===== config.mk =====
export PLATFORM = ihp-sg13g2
export DESIGN_NAME = pifo_param
export DESIGN_NICKNAME = d
export VERILOG_FILES = /design/src/rtl/pifo_param.sv
export SDC_FILE = /design/constraint.sdc
export NUM_CORES = 2
export LEC_CHECK = 0
export BUFFER_PORTS_ARGS = -buffer_cell sg13g2_buf_4
export CAP_MARGIN = 10
export CORE_MARGIN = 17
export CORE_UTILIZATION = 61
export CTS_CLUSTER_SIZE = 7
export DETAILED_ROUTE_END_ITERATION = 7
export GPL_TIMING_DRIVEN = 1
export PLACE_DENSITY = 0.81
export SETUP_SLACK_MARGIN = 0.05
export SLEW_MARGIN = 20
export SYNTH_ARGS = -nofsm -noshare
export SYNTH_HDL_FRONTEND = slang
export SYNTH_SLANG_ARGS = --single-unit

===== constraint.sdc =====
create_clock -name clk -period 5.9 [get_ports clk]
set_input_delay 1.18 -clock clk [delete_from_list [all_inputs] [get_ports clk]]
set_output_delay 1.18 -clock clk [all_outputs]
set_load 0.02 [all_outputs]

===== src/rtl/pifo_param.sv =====
// Push-in first-out queue: per-flow FIFOs, smallest-rank head is dequeued.
// Define PIFO_PARAM_STATS_EN to enable occupancy and drop_count counters.
module pifo_param #(
    parameter int FLOWS  = 4,
    parameter int DEPTH  = 16,
    parameter int DATA_W = 32,
    parameter int RANK_W = 16
) (
    input  logic                               clk,
    input  logic                               rst,
    input  logic                               push,
    input  logic [RANK_W-1:0]                  push_rank,
    input  logic [DATA_W-1:0]                  push_value,
    input  logic [$clog2(FLOWS)-1:0]           push_flow,
    output logic                               push_accept,
    input  logic                               pop,
    output logic                               pop_valid,
    output logic [DATA_W-1:0]                  pop_value,
    output logic [RANK_W-1:0]                  pop_rank,
    output logic [$clog2(FLOWS)-1:0]           pop_flow,
    output logic [FLOWS-1:0]                   flow_full,
    output logic [$clog2(FLOWS*DEPTH+1)-1:0]   occupancy,
    output logic [15:0]                        drop_count
);

    localparam int FW = $clog2(FLOWS);
    localparam int AW = $clog2(DEPTH);
    localparam int OW = $clog2(FLOWS*DEPTH+1);
    localparam int EW = RANK_W + DATA_W;
    localparam logic [AW:0] ONE  = (AW+1)'(1);
    localparam logic [AW:0] FULL = (AW+1)'(DEPTH);

    logic [EW-1:0]     mem [FLOWS][DEPTH];
    logic [AW-1:0]     rd_ptr [FLOWS];
    logic [AW-1:0]     wr_ptr [FLOWS];
    logic [AW:0]       count [FLOWS];
    logic [FLOWS-1:0]  nonempty;
    logic [FLOWS-1:0]  wr_en;
    logic [FLOWS-1:0]  rd_en;
    logic              push_full;
    logic              do_pop;
    logic              found;
    logic [FW-1:0]     sel;
    logic [RANK_W-1:0] sel_rank;
    logic [DATA_W-1:0] sel_value;
    logic [EW-1:0]     head;

    always_comb begin
        for (int i = 0; i < FLOWS; i++) begin
            flow_full[i] = (count[i] == FULL);
            nonempty[i]  = (count[i] != '0);
        end
        pop_valid = |nonempty;
    end

    // Strict compare in index order keeps the lowest flow on rank ties.
    always_comb begin
        found     = 1'b0;
        sel       = '0;
        sel_rank  = '0;
        sel_value = '0;
        head      = '0;
        for (int i = 0; i < FLOWS; i++) begin
            head = mem[i][rd_ptr[i]];
            if (nonempty[i] && (!found || head[EW-1:DATA_W] < sel_rank)) begin
                found     = 1'b1;
                sel       = FW'(i);
                sel_rank  = head[EW-1:DATA_W];
                sel_value = head[DATA_W-1:0];
            end
        end
        pop_flow  = sel;
        pop_rank  = sel_rank;
        pop_value = sel_value;
    end

    // Out-of-range flow indices match no flow and stay "full".
    always_comb begin
        push_full = 1'b1;
        for (int i = 0; i < FLOWS; i++) begin
            if (push_flow == FW'(i)) begin
                push_full = flow_full[i];
            end
        end
        push_accept = push & ~push_full;
        do_pop      = pop & pop_valid;
        for (int i = 0; i < FLOWS; i++) begin
            wr_en[i] = push_accept && (push_flow == FW'(i));
            rd_en[i] = do_pop && (sel == FW'(i));
        end
    end

    always_ff @(posedge clk or negedge rst) begin
        if (!rst) begin
            for (int i = 0; i < FLOWS; i++) begin
                rd_ptr[i] <= '0;
                wr_ptr[i] <= '0;
                count[i]  <= '0;
            end
        end else begin
            for (int i = 0; i < FLOWS; i++) begin
                if (wr_en[i]) wr_ptr[i] <= wr_ptr[i] + 1'b1;
                if (rd_en[i]) rd_ptr[i] <= rd_ptr[i] + 1'b1;
                if (wr_en[i] && !rd_en[i]) count[i] <= count[i] + ONE;
                else if (rd_en[i] && !wr_en[i]) count[i] <= count[i] - ONE;
            end
        end
    end

    always_ff @(posedge clk) begin
        for (int i = 0; i < FLOWS; i++) begin
            if (wr_en[i]) mem[i][wr_ptr[i]] <= {push_rank, push_value};
        end
    end

`ifdef PIFO_PARAM_STATS_EN
    logic [OW-1:0] occ;
    logic [15:0]   drops;

    always_ff @(posedge clk or negedge rst) begin
        if (!rst) begin
            occ   <= '0;
            drops <= '0;
        end else begin
            occ <= occ + OW'(push_accept) - OW'(do_pop);
            if (push && !push_accept && drops != 16'hFFFF) begin
                drops <= drops + 16'd1;
            end
        end
    end

    assign occupancy  = occ;
    assign drop_count = drops;
`else
    assign occupancy  = '0;
    assign drop_count = '0;
`endif

endmodule


===== ihp-sg13g2_excerpts/config.mk =====
# Excerpt of ihp-sg13g2/config.mk
# A value set with ?= is a default, which the design's own settings replace.
export DONT_USE_CELLS += \
sg13g2_lgcp_1 \
sg13g2_sighold \
sg13g2_slgcp_1 \
sg13g2_dfrbp_2
export IO_PLACER_V ?= Metal2
export IO_PLACER_H ?= Metal3
export MIN_ROUTING_LAYER    ?= Metal2
export MAX_ROUTING_LAYER    ?= Metal5

===== ihp-sg13g2_excerpts/tech.lef =====
# Excerpt of ihp-sg13g2/lef/sg13g2_tech.lef
LAYER Metal2
  TYPE ROUTING ;
  DIRECTION VERTICAL ;
  PITCH 0.48 ;
  WIDTH 0.20 ;
END Metal2
LAYER Metal3
  TYPE ROUTING ;
  DIRECTION HORIZONTAL ;
  PITCH 0.42 ;
  WIDTH 0.20 ;
END Metal3
LAYER Metal4
  TYPE ROUTING ;
  DIRECTION VERTICAL ;
  PITCH 0.48 ;
  WIDTH 0.20 ;
END Metal4
LAYER Metal5
  TYPE ROUTING ;
  DIRECTION HORIZONTAL ;
  PITCH 0.42 ;
  WIDTH 0.20 ;
END Metal5
# Excerpt of ihp-sg13g2/lef/sg13g2_stdcell.lef
SITE CoreSite
  CLASS CORE ;
  SIZE 0.48 BY 3.78 ;
END CoreSite

===== ihp-sg13g2_excerpts/setRC.tcl =====
# Excerpt of ihp-sg13g2/setRC.tcl
# kohm/um and pF/um, for estimates until the routed wires are extracted.
set_layer_rc -layer Metal2 -resistance 2.53519E-03 -capacitance 1.69121E-04
set_layer_rc -layer Metal3 -resistance 1.54329E-03 -capacitance 1.82832E-04
set_layer_rc -layer Metal4 -resistance 6.31424E-04 -capacitance 1.66454E-04
set_layer_rc -layer Metal5 -resistance 6.84051E-04 -capacitance 8.57431E-05
set_wire_rc -signal -resistance 2.07259E-03 -capacitance 1.73072E-04
set_wire_rc -clock -resistance 2.48603E-03 -capacitance 1.44812E-04

===== ihp-sg13g2_excerpts/cells.lib =====
/* Excerpt of the cell library that the flow read, with its values unchanged. It holds, for a
   selection of cell families, the type with the most instances after synthesis. Some cells of the
   worst setup path after synthesis are included. Some of that path's arcs have their delay table,
   in full. Everything else is left out. */
/* ihp-sg13g2/lib/sg13g2_stdcell_typ_1p20V_25C.lib */
library (sg13g2_stdcell_typ_1p20V_25C) {
  delay_model : table_lookup;
  capacitive_load_unit (1,pf);
  leakage_power_unit : "1pW";
  time_unit : "1ns";
  voltage_unit : "1V";
  nom_temperature : 25;
  nom_voltage : 1.2;
  operating_conditions (sg13g2_stdcell_typ_1p20V_25C) {
    process : 1;
    temperature : 25;
    voltage : 1.2;
  }
  lu_table_template (TIMING_DELAY_7x7ds1) {
    variable_1 : input_net_transition;
    variable_2 : total_output_net_capacitance;
  }
  cell (sg13g2_buf_1) {
    area : 7.2576;
    cell_leakage_power : 110.317;
    pin (X) {
      direction : "output";
      function : "A";
      max_capacitance : 0.3;
    }
    pin (A) {
      direction : "input";
      capacitance : 0.00226339;
    }
  }
  cell (sg13g2_dfrbpq_1) {
    area : 48.9888;
    cell_leakage_power : 510.516;
    pin (Q) {
      direction : "output";
      function : "IQ";
      max_capacitance : 0.3;
    }
    pin (CLK) {
      direction : "input";
      capacitance : 0.00276968;
    }
    pin (D) {
      direction : "input";
      capacitance : 0.00141962;
    }
    pin (RESET_B) {
      direction : "input";
      capacitance : 0.00508666;
    }
    ff (IQ,IQN) {
      clear : "RESET_B'";
      clocked_on : "CLK";
      next_state : "D";
    }
  }
  cell (sg13g2_mux2_1) {
    area : 18.144;
    cell_leakage_power : 246.339;
    pin (X) {
      direction : "output";
      function : "(!S*A0)+(S*A1)";
      max_capacitance : 0.3;
    }
    pin (A0) {
      direction : "input";
      capacitance : 0.00278055;
    }
    pin (A1) {
      direction : "input";
      capacitance : 0.00288461;
    }
    pin (S) {
      direction : "input";
      capacitance : 0.00505031;
    }
  }
  cell (sg13g2_nand4_1) {
    area : 10.8864;
    pin (Y) {
      direction : "output";
      function : "!(A*B*C*D)";
      max_capacitance : 0.3;
      timing () {
        related_pin : "B";
        timing_sense : negative_unate;
        timing_type : combinational;
        cell_fall (TIMING_DELAY_7x7ds1) {
          index_1 ("0.0186, 0.0966, 0.174, 0.3294, 0.6408, 1.263, 2.5074");
          index_2 ("0.001, 0.0234, 0.039, 0.0648, 0.108, 0.18, 0.3");
          values ( \
            "0.0712232, 0.249198, 0.371532, 0.573904, 0.912287, 1.4768, 2.41725", \
            "0.0971045, 0.281225, 0.404159, 0.607289, 0.945852, 1.51009, 2.45048", \
            "0.115536, 0.311595, 0.435433, 0.638403, 0.97753, 1.54208, 2.48256", \
            "0.142168, 0.366828, 0.495835, 0.701153, 1.0408, 1.60588, 2.54714", \
            "0.179651, 0.458491, 0.602686, 0.821321, 1.16821, 1.73442, 2.67545", \
            "0.235331, 0.597597, 0.774187, 1.02576, 1.4034, 1.98936, 2.93715", \
            "0.322433, 0.80121, 1.02814, 1.34115, 1.78887, 2.44142, 3.4374" \
          );
        }
      }
    }
    pin (A) {
      direction : "input";
      capacitance : 0.00287103;
    }
    pin (B) {
      direction : "input";
      capacitance : 0.00301034;
    }
    pin (C) {
      direction : "input";
      capacitance : 0.00302907;
    }
    pin (D) {
      direction : "input";
      capacitance : 0.00299934;
    }
  }
  cell (sg13g2_o21ai_1) {
    area : 9.072;
    pin (Y) {
      direction : "output";
      function : "!((A1+A2)*B1)";
      max_capacitance : 0.3;
      timing () {
        related_pin : "A1";
        timing_sense : negative_unate;
        timing_type : combinational;
        cell_rise (TIMING_DELAY_7x7ds1) {
          index_1 ("0.0186, 0.0966, 0.174, 0.3294, 0.6408, 1.263, 2.5074");
          index_2 ("0.001, 0.0234, 0.039, 0.0648, 0.108, 0.18, 0.3");
          values ( \
            "0.0668415, 0.223627, 0.330984, 0.508018, 0.804765, 1.29807, 2.12143", \
            "0.0953483, 0.256032, 0.363672, 0.540956, 0.837477, 1.33134, 2.15476", \
            "0.113884, 0.283765, 0.391799, 0.569293, 0.86581, 1.36012, 2.18272", \
            "0.14018, 0.334521, 0.447091, 0.626565, 0.923634, 1.41808, 2.24234", \
            "0.177062, 0.419033, 0.545726, 0.737104, 1.04045, 1.5361, 2.35958", \
            "0.230108, 0.545586, 0.69841, 0.92049, 1.25197, 1.76604, 2.59242", \
            "0.311662, 0.729801, 0.929623, 1.20332, 1.59581, 2.17108, 3.04503" \
          );
        }
      }
    }
    pin (A1) {
      direction : "input";
      capacitance : 0.00337155;
    }
    pin (A2) {
      direction : "input";
      capacitance : 0.0033406;
    }
    pin (B1) {
      direction : "input";
      capacitance : 0.00320963;
    }
  }
}

* Word level (Yosys, flattened, before mapping)
Memories as Yosys holds them, arrays and structs flattened.
Index checks and enable logic that the tools add are counted.
** Operators by class
- Bitwise operators :: 11
- Reduce and logical (&&, ||, !) cells :: 51
- Mux-type cells :: 63
- Equality and inequality tests :: 10
- $add $sub $neg :: 16
- Order comparisons :: 15
** Operator list (number)
- $mux W768 :: 10
- $reduce_or A768 Y1 :: 3
- $bmux W48 S4 :: 4
- $demux W48 S4 :: 4
- $mux W48 :: 12
- $mux W32 :: 4
- $mux W16 :: 4
- $lt A16 B16 Y1 :: 3
- $ge A5 B5 Y1 const B :: 8
- $mux W5 :: 8
- $not A4 Y5 :: 8
- $add A4 B1 Y4 const B :: 8
- $logic_and A1 B1 Y1 :: 23
- $add A5 B1 Y5 const B :: 4
- $eq A5 B5 Y1 const B :: 4
- $lt A5 B1 Y1 const B :: 4
- $reduce_bool A5 Y1 :: 4
- $sub A5 B1 Y5 const B :: 4
- $mux W1 :: 12
- $logic_not A1 Y1 :: 11
- $mux W2 :: 5
- $eq A2 B2 Y1 const B :: 4
- $reduce_bool A2 Y1 :: 4
- $eq A2 B1 Y1 const B :: 2
- other kinds (5) :: 9
** Storage, ports and cells
- Register bits :: 52
- Output and inout bits :: 79
- Bits in writable memories :: 3072
- Input port bits :: 54
- Memories :: 1
- Logic and storage cells :: 179
** Memory list
- mem :: words 4, width 768, read ports 4, clocked after Yosys merged registers in 0, wr ports 1, RTL line 33 : logic [EW-1:0] mem [FLOWS][DEPTH];

* Longest topological paths before layout
- Depth in word-level cells :: 22
- Mapped depth :: 39
- Depth with buffers taken out :: 22

* Least setup slack after synthesis
No wires, ideal clock.
- Kind :: register to output
- Start :: register count[16] (netlist name)
- End :: output port pop_value[10]
- Stages on the path, launching flop included :: 38
- Setup slack :: 0.862 ns
- Arrival time :: 3.858 ns
- Path through :: dfrbpq_1 > buf_8 > nor4_2 > buf_8 > a21oi_2 > buf_4 > and2_1 > a21o_1 > buf_4 > a21o_1 > buf_4 > a21o_1 > a221oi_1 > buf_2 > nand4_1 > buf_2 > buf_8 > nand3_1 > (+2 left out) > nor4_1 > or4_1 > buf_4 > a221oi_1 > a221oi_1 > buf_8 > buf_16 > or3_1 > and4_1 > nand4_1 > buf_2 > nor3_2 > o21ai_1 > and2_1 > buf_8 > buf_8 > buf_8 > o21ai_1
** On the way
- Word-level cells in the longest chain between the ends :: 14
- Elaborated cells on any way between the ends :: 23
- Those cells by class :: order compare: 3; mux: 10; reduce/logical: 10
** Ends and longest elaborated chain
- from (decl) :: RTL line 36 : logic [AW:0] count [FLOWS];
- from (signal, indexed assignment) :: RTL line 104 : if (wr_en[i] && !rd_en[i]) count[i] <= count[i] + ONE;
- from (signal, indexed assignment) :: RTL line 105 : else if (rd_en[i] && !wr_en[i]) count[i] <= count[i] - ONE;
- $reduce_bool A5 Y1 (*) :: RTL line 51 : nonempty[i] = (count[i] != '0);
- $mux W16 or $mux W1 (tied branches) :: RTL line 65 : if (nonempty[i] && (!found || head[EW-1:DATA_W] < sel_rank)) begin
- $lt A16 B16 Y1 or $logic_not A1 Y1 (tied branches) :: RTL line 65
- $logic_or A1 B1 Y1 :: RTL line 65
- $logic_and A1 B1 Y1 :: RTL line 65
- $mux W16 or $mux W1 (tied branches) :: RTL line 65
- $lt A16 B16 Y1 or $logic_not A1 Y1 (tied branches) :: RTL line 65
- $logic_or A1 B1 Y1 :: RTL line 65
- $logic_and A1 B1 Y1 :: RTL line 65
- $mux W16 or $mux W1 (tied branches) :: RTL line 65
- $lt A16 B16 Y1 or $logic_not A1 Y1 (tied branches) :: RTL line 65
- $logic_or A1 B1 Y1 :: RTL line 65
- $logic_and A1 B1 Y1 :: RTL line 65
- $mux W32 (*) :: RTL line 65
- to (decl) :: RTL line 18 : output logic [DATA_W-1:0] pop_value,
Mark *: on every way between the ends. The rest lies on a longest branch, timed or not.

* Worst setup path in the final report
- Start :: register rd_ptr[13] (netlist name)
- End :: output port pop_rank[4]
** On the way
- Word-level cells in the longest chain between the ends :: 17
- Elaborated cells on any way between the ends :: 21
- Those cells by class :: order compare: 3; mux: 9; bitwise: 1; reduce/logical: 8
** Ends and longest elaborated chain
- from (decl) :: RTL line 34 : logic [AW-1:0] rd_ptr [FLOWS];
- from (signal, indexed assignment) :: RTL line 103 : if (rd_en[i]) rd_ptr[i] <= rd_ptr[i] + 1'b1;
- $not A4 Y5 (implied by the code) (*) :: RTL line 64 : head = mem[i][rd_ptr[i]];
- $bmux W48 S4 (*) :: RTL line 64
- $mux W48 (implied by the code) (*) (2 in series) :: RTL line 64
- $mux W16 (*) :: RTL line 65
- $lt A16 B16 Y1 :: RTL line 65
- $logic_or A1 B1 Y1 :: RTL line 65
- $logic_and A1 B1 Y1 :: RTL line 65
- $mux W16 or $mux W1 (tied branches) :: RTL line 65
- $lt A16 B16 Y1 or $logic_not A1 Y1 (tied branches) :: RTL line 65
- $logic_or A1 B1 Y1 :: RTL line 65
- $logic_and A1 B1 Y1 :: RTL line 65
- $mux W16 or $mux W1 (tied branches) :: RTL line 65
- $lt A16 B16 Y1 or $logic_not A1 Y1 (tied branches) :: RTL line 65
- $logic_or A1 B1 Y1 :: RTL line 65
- $logic_and A1 B1 Y1 :: RTL line 65
- $mux W16 (*) :: RTL line 65
- to (decl) :: RTL line 19 : output logic [RANK_W-1:0] pop_rank,
Mark *: on every way between the ends. The rest lies on a longest branch, timed or not. The select of a mux whose other input is x is not followed.

* The excerpt's cells in the synthesized netlist
** Instances and area
- mux2_1 :: number 3170, area 57516.5 um^2
- dfrbpq_1 :: number 3124, area 153041.0 um^2
- buf_1 :: number 1080, area 7838.2 um^2
- o21ai_1 :: number 121, area 1097.7 um^2
- nand4_1 :: number 18, area 196.0 um^2
- other types (39) :: number 1941, area 46060.9 um^2
- all cells :: number 9454, area 265750.3 um^2

* Slew, load and delay along the worst setup path after synthesis
No wires, ideal clock.
** Start of the path
- Kind :: register to output
- Launch clock arrival :: 0.0000 ns
** Arcs
- dfrbpq_1 :: pins CLK->Q, transitions rise->fall, slew at the input 0.0000 ns, fanout 1, output load 0.0084 pF, cell delay 0.1635 ns
- buf_8 :: pins A->X, transitions fall->fall, slew at the input 0.0358 ns, fanout 6, output load 0.0222 pF, cell delay 0.0787 ns
- nor4_2 :: pins A->Y, transitions fall->rise, slew at the input 0.0245 ns, fanout 1, output load 0.0087 pF, cell delay 0.1594 ns
- buf_8 :: pins A->X, transitions rise->rise, slew at the input 0.1354 ns, fanout 8, output load 0.0299 pF, cell delay 0.1176 ns
- a21oi_2 :: pins A2->Y, transitions rise->fall, slew at the input 0.0336 ns, fanout 1, output load 0.0036 pF, cell delay 0.0516 ns
- buf_4 :: pins A->X, transitions fall->fall, slew at the input 0.0382 ns, fanout 7, output load 0.0210 pF, cell delay 0.0857 ns
- and2_1 :: pins A->X, transitions fall->fall, slew at the input 0.0315 ns, fanout 1, output load 0.0026 pF, cell delay 0.0659 ns
- a21o_1 :: pins B1->X, transitions fall->fall, slew at the input 0.0203 ns, fanout 1, output load 0.0036 pF, cell delay 0.0982 ns
- buf_4 :: pins A->X, transitions fall->fall, slew at the input 0.0292 ns, fanout 3, output load 0.0082 pF, cell delay 0.0726 ns
- a21o_1 :: pins B1->X, transitions fall->fall, slew at the input 0.0220 ns, fanout 1, output load 0.0036 pF, cell delay 0.0989 ns
- buf_4 :: pins A->X, transitions fall->fall, slew at the input 0.0295 ns, fanout 4, output load 0.0111 pF, cell delay 0.0747 ns
- a21o_1 :: pins A1->X, transitions fall->fall, slew at the input 0.0242 ns, fanout 1, output load 0.0030 pF, cell delay 0.0997 ns
- (+14 left out)
- buf_16 :: pins A->X, transitions rise->rise, slew at the input 0.0454 ns, fanout 10, output load 0.0401 pF, cell delay 0.0767 ns
- or3_1 :: pins B->X, transitions rise->rise, slew at the input 0.0251 ns, fanout 1, output load 0.0026 pF, cell delay 0.0698 ns
- and4_1 :: pins D->X, transitions rise->rise, slew at the input 0.0259 ns, fanout 1, output load 0.0031 pF, cell delay 0.1501 ns
- nand4_1 :: pins B->Y, transitions rise->fall, slew at the input 0.0396 ns, fanout 1, output load 0.0026 pF, cell delay 0.0908 ns
- buf_2 :: pins A->X, transitions fall->fall, slew at the input 0.0704 ns, fanout 3, output load 0.0116 pF, cell delay 0.0997 ns
- nor3_2 :: pins A->Y, transitions fall->rise, slew at the input 0.0327 ns, fanout 1, output load 0.0033 pF, cell delay 0.0846 ns
- o21ai_1 :: pins B1->Y, transitions rise->fall, slew at the input 0.0750 ns, fanout 3, output load 0.0086 pF, cell delay 0.0825 ns
- and2_1 :: pins A->X, transitions fall->fall, slew at the input 0.0725 ns, fanout 1, output load 0.0084 pF, cell delay 0.0984 ns
- buf_8 :: pins A->X, transitions fall->fall, slew at the input 0.0377 ns, fanout 5, output load 0.0396 pF, cell delay 0.0858 ns
- buf_8 :: pins A->X, transitions fall->fall, slew at the input 0.0308 ns, fanout 10, output load 0.0505 pF, cell delay 0.0864 ns
- buf_8 :: pins A->X, transitions fall->fall, slew at the input 0.0346 ns, fanout 10, output load 0.0328 pF, cell delay 0.0819 ns
- o21ai_1 :: pins A1->Y, transitions fall->rise, slew at the input 0.0283 ns, fanout 1, output load 0.0200 pF, cell delay 0.2038 ns
** End of the path
- Arrival time :: 3.8576 ns
- Required time :: 4.7200 ns
- Setup slack :: 0.8624 ns

==> qor.csv <==
metric,value,unit
initial core utilization,61.3,%
clk root buf,buf_16,
DR pass1 iterations,5,
dpl ws,-0.445,ns
Leak,9830,nW
Post-CTS Hold Fix Bufs,0,
Worst path max stage delay,0.25,ns
Vias,87800,
synthesized area per cell,28.1,sq um
antenna-violating nets left,0,
Routed WL,545000,microns
Critical Path Start Type,flop,
Non-Filler Instances,13600,
crit path kind,flop to output pin,
Slew Limit Headroom,57.4,%
maximum clock path buffer count,4,
Die Span Y,694,microns
Max Freq,154,MHz
Syn Std Cell Area,266000,sq um
RD Place Congestion,0.519,
final worst setup slack,-0.576,ns
Worst Setup End Kind,output pin,
"flops & latches, synth",3124,
top cell type's share of synthesized area,57.6,%
Final TNS setup,-25.66,ns
failing checks,"fanout limit, setup timing",
"most common cell after layout, fill and taps aside",mux2_1,
CP max-delay cell,or4_1,
final net count,13700,
"area leader, netlist",dfrbpq_1,
Tot Pwr,95.0,mW
Unique masters post-synth,44,
die area,482000,sq um
Synth area leaders,"dfrbpq_1 (58%), mux2_1 (22%), mux4_1 (13%), buf_1 (2.9%), buf_8 (0.43%)",
WP data required,4.72,ns
antenna cells,0,
CTS sink cnt,3124,
Total GRT Usage,14.1,%
total overflow reported by the global router,0,
Iter 0 DRT Violations,5014,
share of cells above drive strength 1,7.14,%
"Seq/Total Area, Yosys",57.6,%
status,"complete, but fails checks",
number of global-route vias before repair,94700,
PwrDens,299,nW/um^2
Tapcell Cnt,0,
fill count,15900,
Worst-path clk slew,0.02,ns
Final Cycle Share,110,%
Num CTS Buffers,528,
RSZ-0062 raised after global routing,true,
Area Overhead vs Synth,19.5,%
hold crit path type,flop to flop,
Via density,6.45,
Ports,133,
final max-slew violation count,0,
main combinational cell family by area after synthesis,multiplexers,
"leading cell types in the layout, fill and taps excluded","mux2_1 (3,169), dfrbpq_1 (3,119), tiehi (3,072)",
Worst EP arrival,5.30,ns
max-fanout violation count,1,
post-layout min period,6.48,ns
Mapped Cells,9454,
# DRC,0,
std cell rows,174,
post-synthesis mux area share,34.8,%
Wirelength per Cell,40.1,microns
I/O Buffers,109,
Worst-Skew Late Latency,0.49,ns
compound-gate portion of the synthesized area,1.17,%
simple logic cell fraction of the synthesized area,2.07,%
Die W,694,microns
Setup Skew,0.0169,ns
global-route wire length before repair,795000,microns
Yosys warnings,1,
antenna violations before repair,2,
Worst VDD drop,15300,uV
CTS tree,done,
# Max-Cap Violations,0,
r2r worst-path depth,50,
number of H-tree levels,6,
area of the core,434000,sq um
crit path max fanout,8,
Final Setup Violations,49,
xor-xnor portion of the synthesized cell area,0.328,%
# placed instances,13000,
Layout Utilization,73.2,%
Final HPWL DP,406000,microns
Worst-Margin Slew,1.07,ns
Hold Crit Depth,1,
Final Hold Fails,0,
largest net degree at the start of global routing,17,
final cells by class:
cell class	instances	area, sq um	area share (%)
clock buffers	530	24000	7.57
repair buffers	1754	15600	4.90
inverters	49	287	0.0903
tie cells	3095	22500	7.07
multi-input cells	5056	102000	32.2
flip-flops and latches	3124	153000	48.2
registers in the layout (all words and copies together) (netlist names):
name	cells
wr_ptr	16
rd_ptr	16
mem	3072
count	20
stage by stage:
step,hold WS (ns),instance area [sq um]
finish,0.286,318000
global route,0.293,318000
detailed placement,0.282,291000
floorplan,0.266,288000
CTS,0.284,317000
global placement,0.278,291000
layer usage:
metal | part of all wire, % | wire length (microns) | track usage (%)
Metal4 | 2.7 | 14900 | 0.511
Metal3 | 45 | 246000 | 23.3
Metal5 | 0.081 | 444 | 0.00486
Metal2 | 52 | 284000 | 33.4
cell usage after synthesis, drive strengths merged:
library cell     n
nand2          137
tiehi            1
xnor2           44
a21oi          120
dfrbpq        3124
tielo            1
nand4           18
nand3           41
or3             14
mux4           917
mux2          3170
xor2            16
a21o            22
a221oi          14
nor4            27
nor2b           32
a22oi           33
inv             49
or4             10
and4             5
nor2           134
and3            52
nand3b           7
nor3            31
and2            42
nand2b          31
buf           1223
or2             18
o21ai          121
worst max-delay path: cells and delay by family (launching register included):
kind,cells,cell delay (ns)
flops,1,0.23
compound gates,9,1.33
xor+xnor,1,0.09
mux,2,0.35
simple gates,9,1.24
buf+inv,15,1.53
power breakdown:
part | internal (mW) | switching [mW] | total, mW
clock | 13.0 | 6.53 | 19.6
combinational | 20.5 | 15.4 | 35.9
sequential | 37.1 | 2.34 | 39.4
cell families (layout without fill, tap and decap cells):
kind of cell    Yosys count  count (layout)
flops                  3124            3124
buf+inv                1272            2333
other cells               2            3095
xor+xnor                 60              60
mux                    4087            4087
compound gates          310             310
simple gates            599             599
final timing paths:
check | start | end | slack, ns
max | rd_ptr[13]$_DFFE_PN0P_ | pop_rank[4] | -0.58
min | count[13]$_DFFE_PN0P_ | count[13]$_DFFE_PN0P_ | 0.29
max reg2reg | rd_ptr[13]$_DFFE_PN0P_ | count[9]$_DFFE_PN0P_ | 0.24
min reg2reg | count[13]$_DFFE_PN0P_ | count[13]$_DFFE_PN0P_ | 0.29
max in group asynchronous | rst | count[12]$_DFFE_PN0P_ | 3.99
min in group asynchronous | rst | rd_ptr[12]$_DFFE_PN0P_ | 0.98
timing repair:
item,CTS,global route
pin swaps,43,41
setup endpoints to repair,50,59
resized for setup,84,109
setup buffers,90,38
Power figures use the tool's default switching activity.
